==> config.mk <==
export PLATFORM = asap7
export DESIGN_NAME = ysyx_25070198_csr_exec
export DESIGN_NICKNAME = d
export VERILOG_FILES = /design/src/rtl/ysyx_25070198_csr_exec_pkg.sv /design/src/rtl/ysyx_25070198_csr_alu.sv /design/src/rtl/ysyx_25070198_csr_exec.sv
export SDC_FILE = /design/constraint.sdc
export NUM_CORES = 1
export LEC_CHECK = 0
export BUFFER_PORTS_ARGS = -buffer_cell BUFx2_ASAP7_75t_R
export CAP_MARGIN = 10
export CORE_MARGIN = 1.5
export CORE_UTILIZATION = 34
export CORNER = TC
export DETAILED_ROUTE_END_ITERATION = 16
export GPL_ROUTABILITY_DRIVEN = 0
export GPL_TIMING_DRIVEN = 0
export MAX_ROUTING_LAYER = M5
export SYNTH_ARGS = -nofsm -noshare
export SYNTH_HDL_FRONTEND = slang
export SYNTH_HIERARCHICAL = 1
export SYNTH_MINIMUM_KEEP_SIZE = 0
export SYNTH_SLANG_ARGS = --single-unit
==> constraint.sdc <==
# times in ps, capacitances in fF
create_clock -name clk -period 600 [get_ports clk]
set_input_delay 90 -clock clk [delete_from_list [all_inputs] [get_ports clk]]
set_output_delay 90 -clock clk [all_outputs]
set_load 2 [all_outputs]
==> src/rtl/ysyx_25070198_csr_exec_pkg.sv <==
// rtl/ysyx_25070198_csr_exec_pkg.sv - shared Zicsr encodings, FSM states and CSR addresses
// Purpose: constants shared by the CSR execution unit, its ALU and the testbench.
// Ports: none (package).
package ysyx_25070198_csr_exec_pkg;

   // Zicsr funct3 encodings (000 and 100 are not CSR ops)
   localparam logic [2:0] F3_RW  = 3'b001;
   localparam logic [2:0] F3_RS  = 3'b010;
   localparam logic [2:0] F3_RC  = 3'b011;
   localparam logic [2:0] F3_RWI = 3'b101;
   localparam logic [2:0] F3_RSI = 3'b110;
   localparam logic [2:0] F3_RCI = 3'b111;

   // Machine-level CSR addresses used by the unit and its environment
   localparam logic [11:0] CSR_MCYCLE    = 12'hB00;
   localparam logic [11:0] CSR_MCYCLEH   = 12'hB80;
   localparam logic [11:0] CSR_MVENDORID = 12'hF11;
   localparam logic [11:0] CSR_MARCHID   = 12'hF12;

   typedef enum logic [1:0] {
      S_IDLE  = 2'd0,
      S_READ  = 2'd1,
      S_WRITE = 2'd2,
      S_RESP  = 2'd3
   } state_t;

endpackage

==> src/rtl/ysyx_25070198_csr_alu.sv <==
// rtl/ysyx_25070198_csr_alu.sv - combinational operand select and RW/RS/RC update
// Purpose: computes the new CSR value and whether a write is needed.
// Ports: funct3, rs1_val, rs1_idx (zimm), old_val in; new_val, write_req out.
module ysyx_25070198_csr_alu #(
   parameter int XLEN = 32
) (
   input  logic [2:0]      funct3,
   input  logic [XLEN-1:0] rs1_val,
   input  logic [4:0]      rs1_idx,
   input  logic [XLEN-1:0] old_val,
   output logic [XLEN-1:0] new_val,
   output logic            write_req
);

   logic [XLEN-1:0] operand;

   // Immediate forms use rs1_idx as a zero-extended 5-bit immediate
   assign operand = funct3[2] ? {{(XLEN-5){1'b0}}, rs1_idx} : rs1_val;

   always_comb begin
      new_val = old_val;
      case (funct3[1:0])
         2'b01:   new_val = operand;
         2'b10:   new_val = old_val | operand;
         2'b11:   new_val = old_val & ~operand;
         default: new_val = old_val;
      endcase
   end

   // Set/clear with x0 or zimm=0 are pure reads and must not touch the CSR
   assign write_req = (funct3[1:0] == 2'b01) || (rs1_idx != 5'd0);

endmodule

==> src/rtl/ysyx_25070198_csr_exec.sv <==
// rtl/ysyx_25070198_csr_exec.sv - Zicsr instruction execution unit (IDLE/READ/WRITE/RESP)
// Purpose: accepts one CSR instruction, reads the CSR, optionally writes it once,
//          then returns the old value with an illegal-instruction flag.
// Ports: clk, rst; req_* request handshake and operands; csr_addr/csr_wen/csr_wdata/
//        csr_rdata CSR file access; resp_* response handshake and result.
module ysyx_25070198_csr_exec
   import ysyx_25070198_csr_exec_pkg::*;
#(
   parameter int ADDR_W = 12,
   parameter int XLEN   = 32
) (
   input  logic              clk,
   input  logic              rst,
   input  logic              req_valid,
   output logic              req_ready,
   input  logic [2:0]        req_funct3,
   input  logic [ADDR_W-1:0] req_csr,
   input  logic [XLEN-1:0]   req_rs1_val,
   input  logic [4:0]        req_rs1_idx,
   input  logic [4:0]        req_rd,
   output logic [ADDR_W-1:0] csr_addr,
   output logic              csr_wen,
   output logic [XLEN-1:0]   csr_wdata,
   input  logic [XLEN-1:0]   csr_rdata,
   output logic              resp_valid,
   input  logic              resp_ready,
   output logic [4:0]        resp_rd,
   output logic              resp_rd_wen,
   output logic [XLEN-1:0]   resp_rd_data,
   output logic              resp_illegal
);

   state_t            state;
   logic              ready_q;
   logic [2:0]        funct3_q;
   logic [ADDR_W-1:0] csr_q;
   logic [XLEN-1:0]   rs1_val_q;
   logic [4:0]        rs1_idx_q;
   logic [4:0]        rd_q;
   logic [XLEN-1:0]   new_q;

   logic [XLEN-1:0]   new_val;
   logic              write_req;
   logic              illegal;
   logic              do_write;

   ysyx_25070198_csr_alu #(.XLEN(XLEN)) u_alu (
      .funct3    (funct3_q),
      .rs1_val   (rs1_val_q),
      .rs1_idx   (rs1_idx_q),
      .old_val   (csr_rdata),
      .new_val   (new_val),
      .write_req (write_req)
   );

   // The top two address bits equal to 11 mark the read-only CSR space
   assign illegal  = (funct3_q[1:0] == 2'b00) ||
                     (write_req && (csr_q[ADDR_W-1 -: 2] == 2'b11));
   assign do_write = write_req && !illegal;

   always_ff @(posedge clk or posedge rst) begin
      if (rst) begin
         state        <= S_IDLE;
         ready_q      <= 1'b0;
         funct3_q     <= '0;
         csr_q        <= '0;
         rs1_val_q    <= '0;
         rs1_idx_q    <= '0;
         rd_q         <= '0;
         new_q        <= '0;
         resp_rd      <= '0;
         resp_rd_wen  <= 1'b0;
         resp_rd_data <= '0;
         resp_illegal <= 1'b0;
      end else begin
         case (state)
            S_IDLE: begin
               // ready is registered so it stays low during reset and rises one edge later
               if (req_valid && ready_q) begin
                  funct3_q  <= req_funct3;
                  csr_q     <= req_csr;
                  rs1_val_q <= req_rs1_val;
                  rs1_idx_q <= req_rs1_idx;
                  rd_q      <= req_rd;
                  ready_q   <= 1'b0;
                  state     <= S_READ;
               end else begin
                  ready_q   <= 1'b1;
               end
            end
            S_READ: begin
               // Write data is frozen here; the CSR is not re-read in WRITE
               new_q        <= new_val;
               resp_rd      <= rd_q;
               resp_rd_wen  <= (rd_q != 5'd0) && !illegal;
               resp_rd_data <= csr_rdata;
               resp_illegal <= illegal;
               state        <= do_write ? S_WRITE : S_RESP;
            end
            S_WRITE: begin
               state <= S_RESP;
            end
            S_RESP: begin
               if (resp_ready) begin
                  ready_q <= 1'b1;
                  state   <= S_IDLE;
               end
            end
            default: begin
               ready_q <= 1'b0;
               state   <= S_IDLE;
            end
         endcase
      end
   end

   // Strobes decode directly from the state register so an asynchronous reset kills them at once
   assign req_ready  = ready_q;
   assign csr_addr   = (state == S_READ || state == S_WRITE) ? csr_q : '0;
   assign csr_wen    = (state == S_WRITE);
   assign csr_wdata  = (state == S_WRITE) ? new_q : '0;
   assign resp_valid = (state == S_RESP);

endmodule

==> results of run 1 <==
==> stage by stage <==
stage          hold WS (ps)  cells  setup slack, ps
2_1_floorplan          55.2    900              157
3_3_place_gp           57.6   1206             21.0
3_5_place_dp           57.5   1208              242
4_1_cts                18.4   1240              149
5_1_grt                15.2   1240              137
6_report               16.6   1240              154
==> cells in the final DEF, fill, tap and decap left out, drive strengths merged, types with 2 or more instances in the layout <==
cell type,count
BUF,255
INV,138
DFFASRHQN,131
TIEHI,131
OA21,128
NAND2,126
NOR2,51
AO21,40
OR3,34
AOI21,28
AO32,28
AOI211,5
AOI221,5
AND2,3
AND3,2
OR2,2
==> per-layer routing <==
layer	global-route usage, %	wire (um)	up-vias	part of all wire [%]
M7	-	0	-	0
M6	-	0	0	0
M4	2.87	257	116	9.4
M2	17.7	1090	4286	40
M3	14.4	1220	458	45
M1	-	-	3015	-
M5	3.33	159	0	5.8
==> where the power goes <==
group          internal [mW]  switching, mW  leakage, nW  total (mW)
Sequential             0.460         0.0834         24.8       0.544
Combinational          0.421          0.464         61.4       0.885
Clock                  0.147          0.119         7.30       0.266
Total                   1.03          0.667         93.5        1.70
==> logic make-up after synthesis <==
kind of cell	count (synthesis)	share of synthesized area (%)
flops	131	47.2
simple gates	220	18.5
buf+inv	182	10.2
compound gates	236	24.0
other cells	1	0.0416
==> sequential cells by signal (all words and copies together), names as in the netlist <==
name	cells
resp_illegal	1
resp_rd_data	32
state	2
resp_rd	5
funct3_q	3
new_q	32
req_ready	1
rs1_val_q	32
csr_q	12
rs1_idx_q	5
resp_rd_wen	1
rd_q	5
==> final cells by class <==
type | count | area (um2) | share of cell area [%]
clock buffers | 20 | 3.95 | 2.95
inverters | 127 | 5.66 | 4.23
tie cells | 131 | 5.73 | 4.28
flip-flops and latches | 131 | 49.7 | 37.1
plain buffers | 55 | 5.16 | 3.86
clock inverters | 12 | 1.37 | 1.02
well taps | 128 | 3.73 | 2.79
multi-input cells | 456 | 44.7 | 33.4
repair buffers | 180 | 13.9 | 10.3
==> worst max-delay path, stage by stage (launching register included) <==
cell	delay, ps
DFFASRHQNx1	59
BUFx6f	25
INVx2	18
NAND2x1	48
AND2x2	41
BUFx3	36
NOR2x1	15
BUFx2	24
==> path summary, 6_finish.rpt <==
check,startpoint,to,slack (ps),cells after the start
worst max-delay path,state[1],csr_addr[10],154,7
worst min-delay path,rst,csr_q[1],17,2
worst max register to register,funct3_q[1],state[0],267,8
worst min register to register,resp_rd_wen,resp_rd_wen,59,1
max in group asynchronous,rst,new_q[21],432,4
min in group clk,req_csr[11],csr_q[11],24,2
==> run metrics, run 1 <==
post-CTS setup buffer count 0; layout cell share with drive strength beyond 1 36.7%; vias in the first global route 7240; async set-reset flop share out of synthesis 100%; max_cap viols 0; TritonCTS clock tree done; global router's overall resource usage 10.1%; most common cell in the netlist DFFASRHQNx1; outcome complete, no violations; cell row count 64; Slew HR 66.9%; port bufs 178; clock latency on the worst-skew pair 87 ps; # fillers 1654; setup tns final 0 ps; Slew @ Worst Pin 106 ps; core area 303 um2; final setup violation count 0; CP endpoint kind output port; register area share after synthesis 47.2%; Hold Path Class in2async; average size of a mapped cell 0.137 um2; H-tree Lvls 4; Synth area leader DFFASRHQNx1; Total Routed Length 2730 um; Diodes inserted 0; Gate Count Post-Synth 770; Final Cycle Share 74.3%; placed cell areas 129 um2; commonest cells in the netlist DFFASRHQNx1, OA21x2, NAND2x1; path type of the worst setup path reg2out; Crit Path Max Fanout 10; main flop type after synthesis DFFASRHQNx1; Synthesis Warnings 33; I/O pins 179; Layout area overhead 27.2%; wire length of the first global-routing pass 4100 um; RSZ-0062 raised after global routing false; starting DRC count in detailed routing 148; vias per inst 6.35; Post-DRT Antenna Nets 0; largest net degree at the start of global routing 55; crit path DAT 356 ps; DRC Markers 0; Final Slew Violations 0; Finished Core Util 44.1%; GRT overflow 0; Worst setup SP type register; #FFs+latches synth 131; Final HPWL DP 2090 um; Mapped Area 105 um2; Hold Buf Count CTS 0; CTS sink count 131; Yosys cell types 27; Setup Skew 6.70 ps; FMAX 2240 MHz; Initial Util 34.7%; design area 134 um2; leakage 93.5 nW; die area 424 um2; Critical Path RT 510 ps; Tmin final 446 ps; Area contributors post-synth DFFASRHQNx1, OA21x2, NAND2x1, INVx1, NOR2x1; total power 1.70 mW; endpoints failing hold 0; root buf cell BUFx4; CTS max path bufs 2; Routed WL per cell 2.20 um; Die Y 20.6 um; post-cts sizing count 0; CTS clk-pin slew, worst paths 16 ps; vias 7875; TritonRoute pass-1 iters 4; TritonCTS buffer count 17; Yosys top cell area share 47.2%; die width 20.6 um; power per cell area 12700 nW/um2; maximum VDD drop 3.32 mV; nets@finish 1192
Note: power is estimated with default switching activity, not from simulation.
==> run 2, diff against run 1 <==
==> constraint.sdc (replaced) <==
# times in ps, capacitances in fF
create_clock -name clk -period 420 [get_ports clk]
set_input_delay 63 -clock clk [delete_from_list [all_inputs] [get_ports clk]]
set_output_delay 63 -clock clk [all_outputs]
set_load 2 [all_outputs]
==> run 2 against run 1 <==
  * Non-clock buffer count increased by 58
  * Die area unchanged
  * Clock skew decreased by 0.23 ps
  * Sequential power increased by 43%
  * Via count increased by 3.9%
==> run metrics, run 2 (synthesis gave the netlist of run 1 again) <==
outcome complete, no violations; Worst setup SP type register; Post-DRT Antenna Nets 0; fin worst setup slack 20.0 ps; TritonCTS buffer count 17; Crit Path Max Fanout 10; post-CTS setup buffer count 0; maximum VDD drop 4.75 mV; Reg2Reg Capture Point state[0]; power per cell area 17600 nW/um2; Clock Power Share 15.6%; total power 2.43 mW; starting DRC count in detailed routing 118; Initial Util 34.7%; max_cap viols 0; RSZ-0062 raised after global routing false; Routed WL per cell 2.13 um; Final Slew Violations 0; I/O pins 179; TritonRoute pass-1 iters 4; die width 20.6 um; # fillers 1645; Slew HR 64.1%; Final Cycle Share 95.2%; Layout area overhead 31.3%; crit path DAT 337 ps; Setup Skew 6.48 ps; TritonCTS clock tree done; Reg power frac 31.9%; layout cell share with drive strength beyond 1 39.9%; Total Routed Length 2760 um; Critical Path RT 357 ps; vias in the first global route 7584; leakage 97.5 nW; cell row count 64; CTS clk-pin slew, worst paths 15 ps; path type of the worst setup path reg2out; root buf cell BUFx4; Net Switching 957 uW; Final HPWL DP 2090 um; endpoints failing hold 0; CTS max path bufs 2; worst slack, placed 89.1 ps; Die Y 20.6 um; FMAX 2500 MHz; worst-case reg-to-reg path depth 8; H-tree Lvls 4; P_int 1.48 mW; final setup violation count 0; largest registers new_q: 32 flops, resp_rd_data: 32 flops, rs1_val_q: 32 flops; port bufs 178; vias per inst 6.30; Tmin final 400 ps; Finished Layout Cells 1298; clock latency on the worst-skew pair 86 ps; Hold Path Class in2async; nets@finish 1250; CP endpoint kind output port; Worst R2R Setup Slack 88 ps; CTS sink count 131; vias 8179; wire length of the first global-routing pass 4190 um; R2R Path Start funct3_q[1]; largest net degree at the start of global routing 55; Diodes inserted 0; commonest non-fill, non-tap cell in the layout BUFx2; Slew @ Worst Pin 115 ps; most frequent cells in the layout BUFx2, DFFASRHQNx1, TIEHIx1; Fin Hold WS 7.95 ps; dpl cells 1208; Sw Ratio 39.3%; GRT overflow 0; global router's overall resource usage 10.3%; DRC Markers 0; die area 424 um2; core area 303 um2; Comb power frac 52.4%; setup tns final 0 ps
==> run 2: timing repair <==
action	4_1_cts	5_1_grt
hold buffers	56	2
setup endpoints to repair	10	0
gates resized for setup	1	0
hold endpoints to repair	92	2
==> run 2: critical path, stage by stage, from the launching register on <==
cell	delay, ps
DFFASRHQNx1	59
BUFx6f	25
INVx2	19
NAND2x2	32
AND2x2	35
BUFx3	36
NOR2x1	17
BUFx2	24
==> run 2: area by class of cell <==
class                      instances  area (um2)  share of cell area (%)
buffer                            55        5.16                    3.74
clock buffer                      20        3.95                    2.86
clock inverter                    12        1.37                   0.992
inverter                         127        5.66                    4.10
multi-input combinational        456        44.8                    32.4
sequential                       131        49.7                    36.0
tap                              128        3.73                    2.70
tie                              131        5.73                    4.15
timing repair buffer             238        18.1                    13.1
==> run 2: worst max path at each step <==
| stage | start | to |
|---|---|---|
| 2_1_floorplan | rst | csr_q[0] |
| 4_1_cts | state[1] | csr_addr[10] |
| 6_report | state[1] | csr_addr[9] |
| 3_5_place_dp | state[1] | csr_addr[3] |
| 5_1_grt | state[1] | csr_addr[9] |
| 3_3_place_gp | rst | resp_rd_data[10] |
==> run 2: per-stage QoR <==
| step | cell area, um2 | util (%) |
|---|---|---|
| CTS | 138 | 45.5 |
| detailed placement | 129 | 42.4 |
| floorplan | 111 | - |
| global placement | 128 | 42.1 |
| global route | 138 | 45.5 |
| finish | 138 | 45.5 |
==> run 2: routing by layer <==
| layer | vias up | GRT usage (%) | wire (um) |
|---|---|---|---|
| M6 | 0 | - | 0 |
| M5 | 0 | 2.91 | 134 |
| M2 | 4490 | 18.1 | 1130 |
| M3 | 438 | 15.3 | 1270 |
| M1 | 3131 | - | - |
| M4 | 120 | 2.43 | 224 |
| M7 | - | - | 0 |
==> run 2: power groups by stage <==
stage	Sequential, mW	Combinational, mW	Clock (mW)
finish	0.778	1.28	0.380
global route	0.788	1.35	0.399
CTS	0.778	1.29	0.387
detailed placement	0.786	1.27	0
global placement	0.791	1.26	0
floorplan	0.776	1.00	0
==> run 3, diff against run 2 <==
--- a/config.mk
+++ b/config.mk
@@ -7,7 +7,7 @@
 export LEC_CHECK = 0
 export BUFFER_PORTS_ARGS = -buffer_cell BUFx2_ASAP7_75t_R
 export CAP_MARGIN = 10
-export CORE_MARGIN = 1.5
+export CORE_MARGIN = 1
 export CORE_UTILIZATION = 34
 export CORNER = TC
 export DETAILED_ROUTE_END_ITERATION = 16
==> run 3 against run 2 <==
  * Global-route usage up 1.0 points
  * Register-to-register slack about the same
  * Combinational power is essentially flat
  * Clock skew is 0.54 ps higher
  * Count of clock-buffer cells in the layout shrank 1
  * Worst hold slack improved by 3.8 ps
==> run metrics, run 3 (synthesis gave the netlist of run 1 again) <==
Max stage delay on crit path 58 ps; vias in the first global route 7662; nets@finish 1250; die width 19.6 um; CTS sink count 131; Hold Path Class in2reg; I/O pins 179; outcome complete, no violations; Total Routed Length 2700 um; FMAX 2520 MHz; Diodes inserted 0; global router's overall resource usage 11.3%; Tmin final 397 ps; largest net degree at the start of global routing 50; GRT overflow 0; routing usage on M2 20.6%; layout cell share with drive strength beyond 1 39.9%; critical path's top delay family buffers and inverters; H-tree Lvls 4; post-CTS setup buffer count 0; maximum VDD drop 3.62 mV; gr busiest metal M2; CP endpoint kind output port; Layout area overhead 30.6%; root buf cell BUFx4; Setup Skew 7.02 ps; slowest CP cell DFFASRHQNx1; leakage 96.6 nW; core area 303 um2; Final Slew Violations 0; die area 384 um2; register area 49.7 um2; Finished Core Util 45.3%; TritonCTS buffer count 17; commonest non-fill, non-tap cell in the layout BUFx2; cell row count 64; clock latency on the worst-skew pair 87 ps; multi-input logic area 44.8 um2; starting DRC count in detailed routing 142; DRC Markers 0; largest registers new_q: 32 flops, resp_rd_data: 32 flops, rs1_val_q: 32 flops; crit path DAT 334 ps; most frequent cells in the layout BUFx2, DFFASRHQNx1, TIEHIx1; vias 8107; max_cap viols 0; Critical Path RT 357 ps; port bufs 178; dpl cells 1208; Post-DRT Antenna Nets 0; Finished Layout Cells 1297; RSZ-0062 raised after global routing false; Slew HR 71.4%; M3 wire len 1250 um; M3 GRT Util 16.6%; path type of the worst setup path reg2out; Slew @ Worst Pin 91.6 ps; power per cell area 17500 nW/um2; routing usage on M4 2.70%; vias per inst 6.25; Worst setup SP type register; Initial Util 34.7%; CTS clk-pin slew, worst paths 15 ps; TritonCTS clock tree done; CTS max path bufs 2; wire length of the first global-routing pass 4150 um; worst path bufs/invs 4; Die Y 19.6 um; wl on M2 1140 um; Crit Path Max Fanout 10; CP Cell Sequence BUFx6f, INVx2, NAND2x2, AND2x2, BUFx3, NOR2x1, BUFx2; TritonRoute pass-1 iters 4; endpoints failing hold 0; # fillers 1643; Final HPWL DP 2020 um; DR WL M4 207 um; final setup violation count 0; Final Cycle Share 94.6%; Routed WL per cell 2.08 um
[run 3: cell count changes in the layout (fill, tap and decap cells not counted), sizes merged]
cell / before / now
BUF: 313 / 312
CKINVDC: 1 / 0
INV: 138 / 139
[run 3: timing repair]
| item | 4_1_cts | 5_1_grt |
|---|---|---|
| endpoints found under the hold margin | 81 | 10 |
| hold buffers | 48 | 10 |
| gates resized for setup | 1 | 0 |
| setup endpoints to repair | 10 | 0 |
[run 3: path summary, 6_finish.rpt]
kind                                   from            to  slack (ps)  cells past startpoint
min in group asynchronous               rst      csr_q[3]          14                      3
worst min-delay path             resp_ready      state[1]          12                      3
worst max register to register  funct3_q[1]      state[0]          88                      8
worst min register to register  resp_rd_wen   resp_rd_wen          58                      1
max in group asynchronous               rst  rs1_val_q[9]         302                      4
worst max-delay path               state[1]  csr_addr[10]          23                      7
[run 3: stage by stage]
stage / power [mW] / cell area (um2) / worst slack (ps) / setup TNS (ps) / hold slack, ps
after floorplan: 1.78 / 111 / 4.01 / 0 / 55.2
after global placement: 2.05 / 128 / -129 / -15684 / 56.9
after detailed placement: 2.06 / 129 / 88.0 / 0 / 57.7
after CTS: 2.42 / 137 / 18.6 / 0 / 0.0128
after global routing: 2.50 / 137 / 3.99 / 0 / 5.78
final: 2.40 / 137 / 22.8 / 0 / 11.8
[run 3: final cells by class]
type	instances	area share (%)
flip-flops and latches	131	36.2
multi-input cells	456	32.6
repair buffers	238	13.2
tie cells	131	4.17
inverters	127	4.12
plain buffers	55	3.76
well taps	128	2.72
clock buffers	19	2.56
clock inverters	12	0.754
[run 3: report_power, final]
part / switching, mW / leakage (nW) / internal, mW
Sequential: 0.120 / 24.8 / 0.658
Clock: 0.165 / 6.37 / 0.184
Combinational: 0.666 / 65.4 / 0.609
Total: 0.951 / 96.6 / 1.45
[run 3: metal layers]
layer | vias to the layer above | part of all wire (%)
M1 | 3130 | -
M2 | 4439 | 42
M3 | 423 | 46
M4 | 115 | 7.7
M5 | 0 | 4.0
M6 | 0 | 0
M7 | - | 0
[run 3: worst register-to-register path, delay by kind of cell, from the launching register on]
| kind | cells | stage delay, ps |
|---|---|---|
| buffers and inverters | 3 | 106 |
| AND/OR/NAND/NOR | 2 | 55 |
| AO/OA/AOI/OAI | 3 | 98 |
| flip-flops | 1 | 69 |
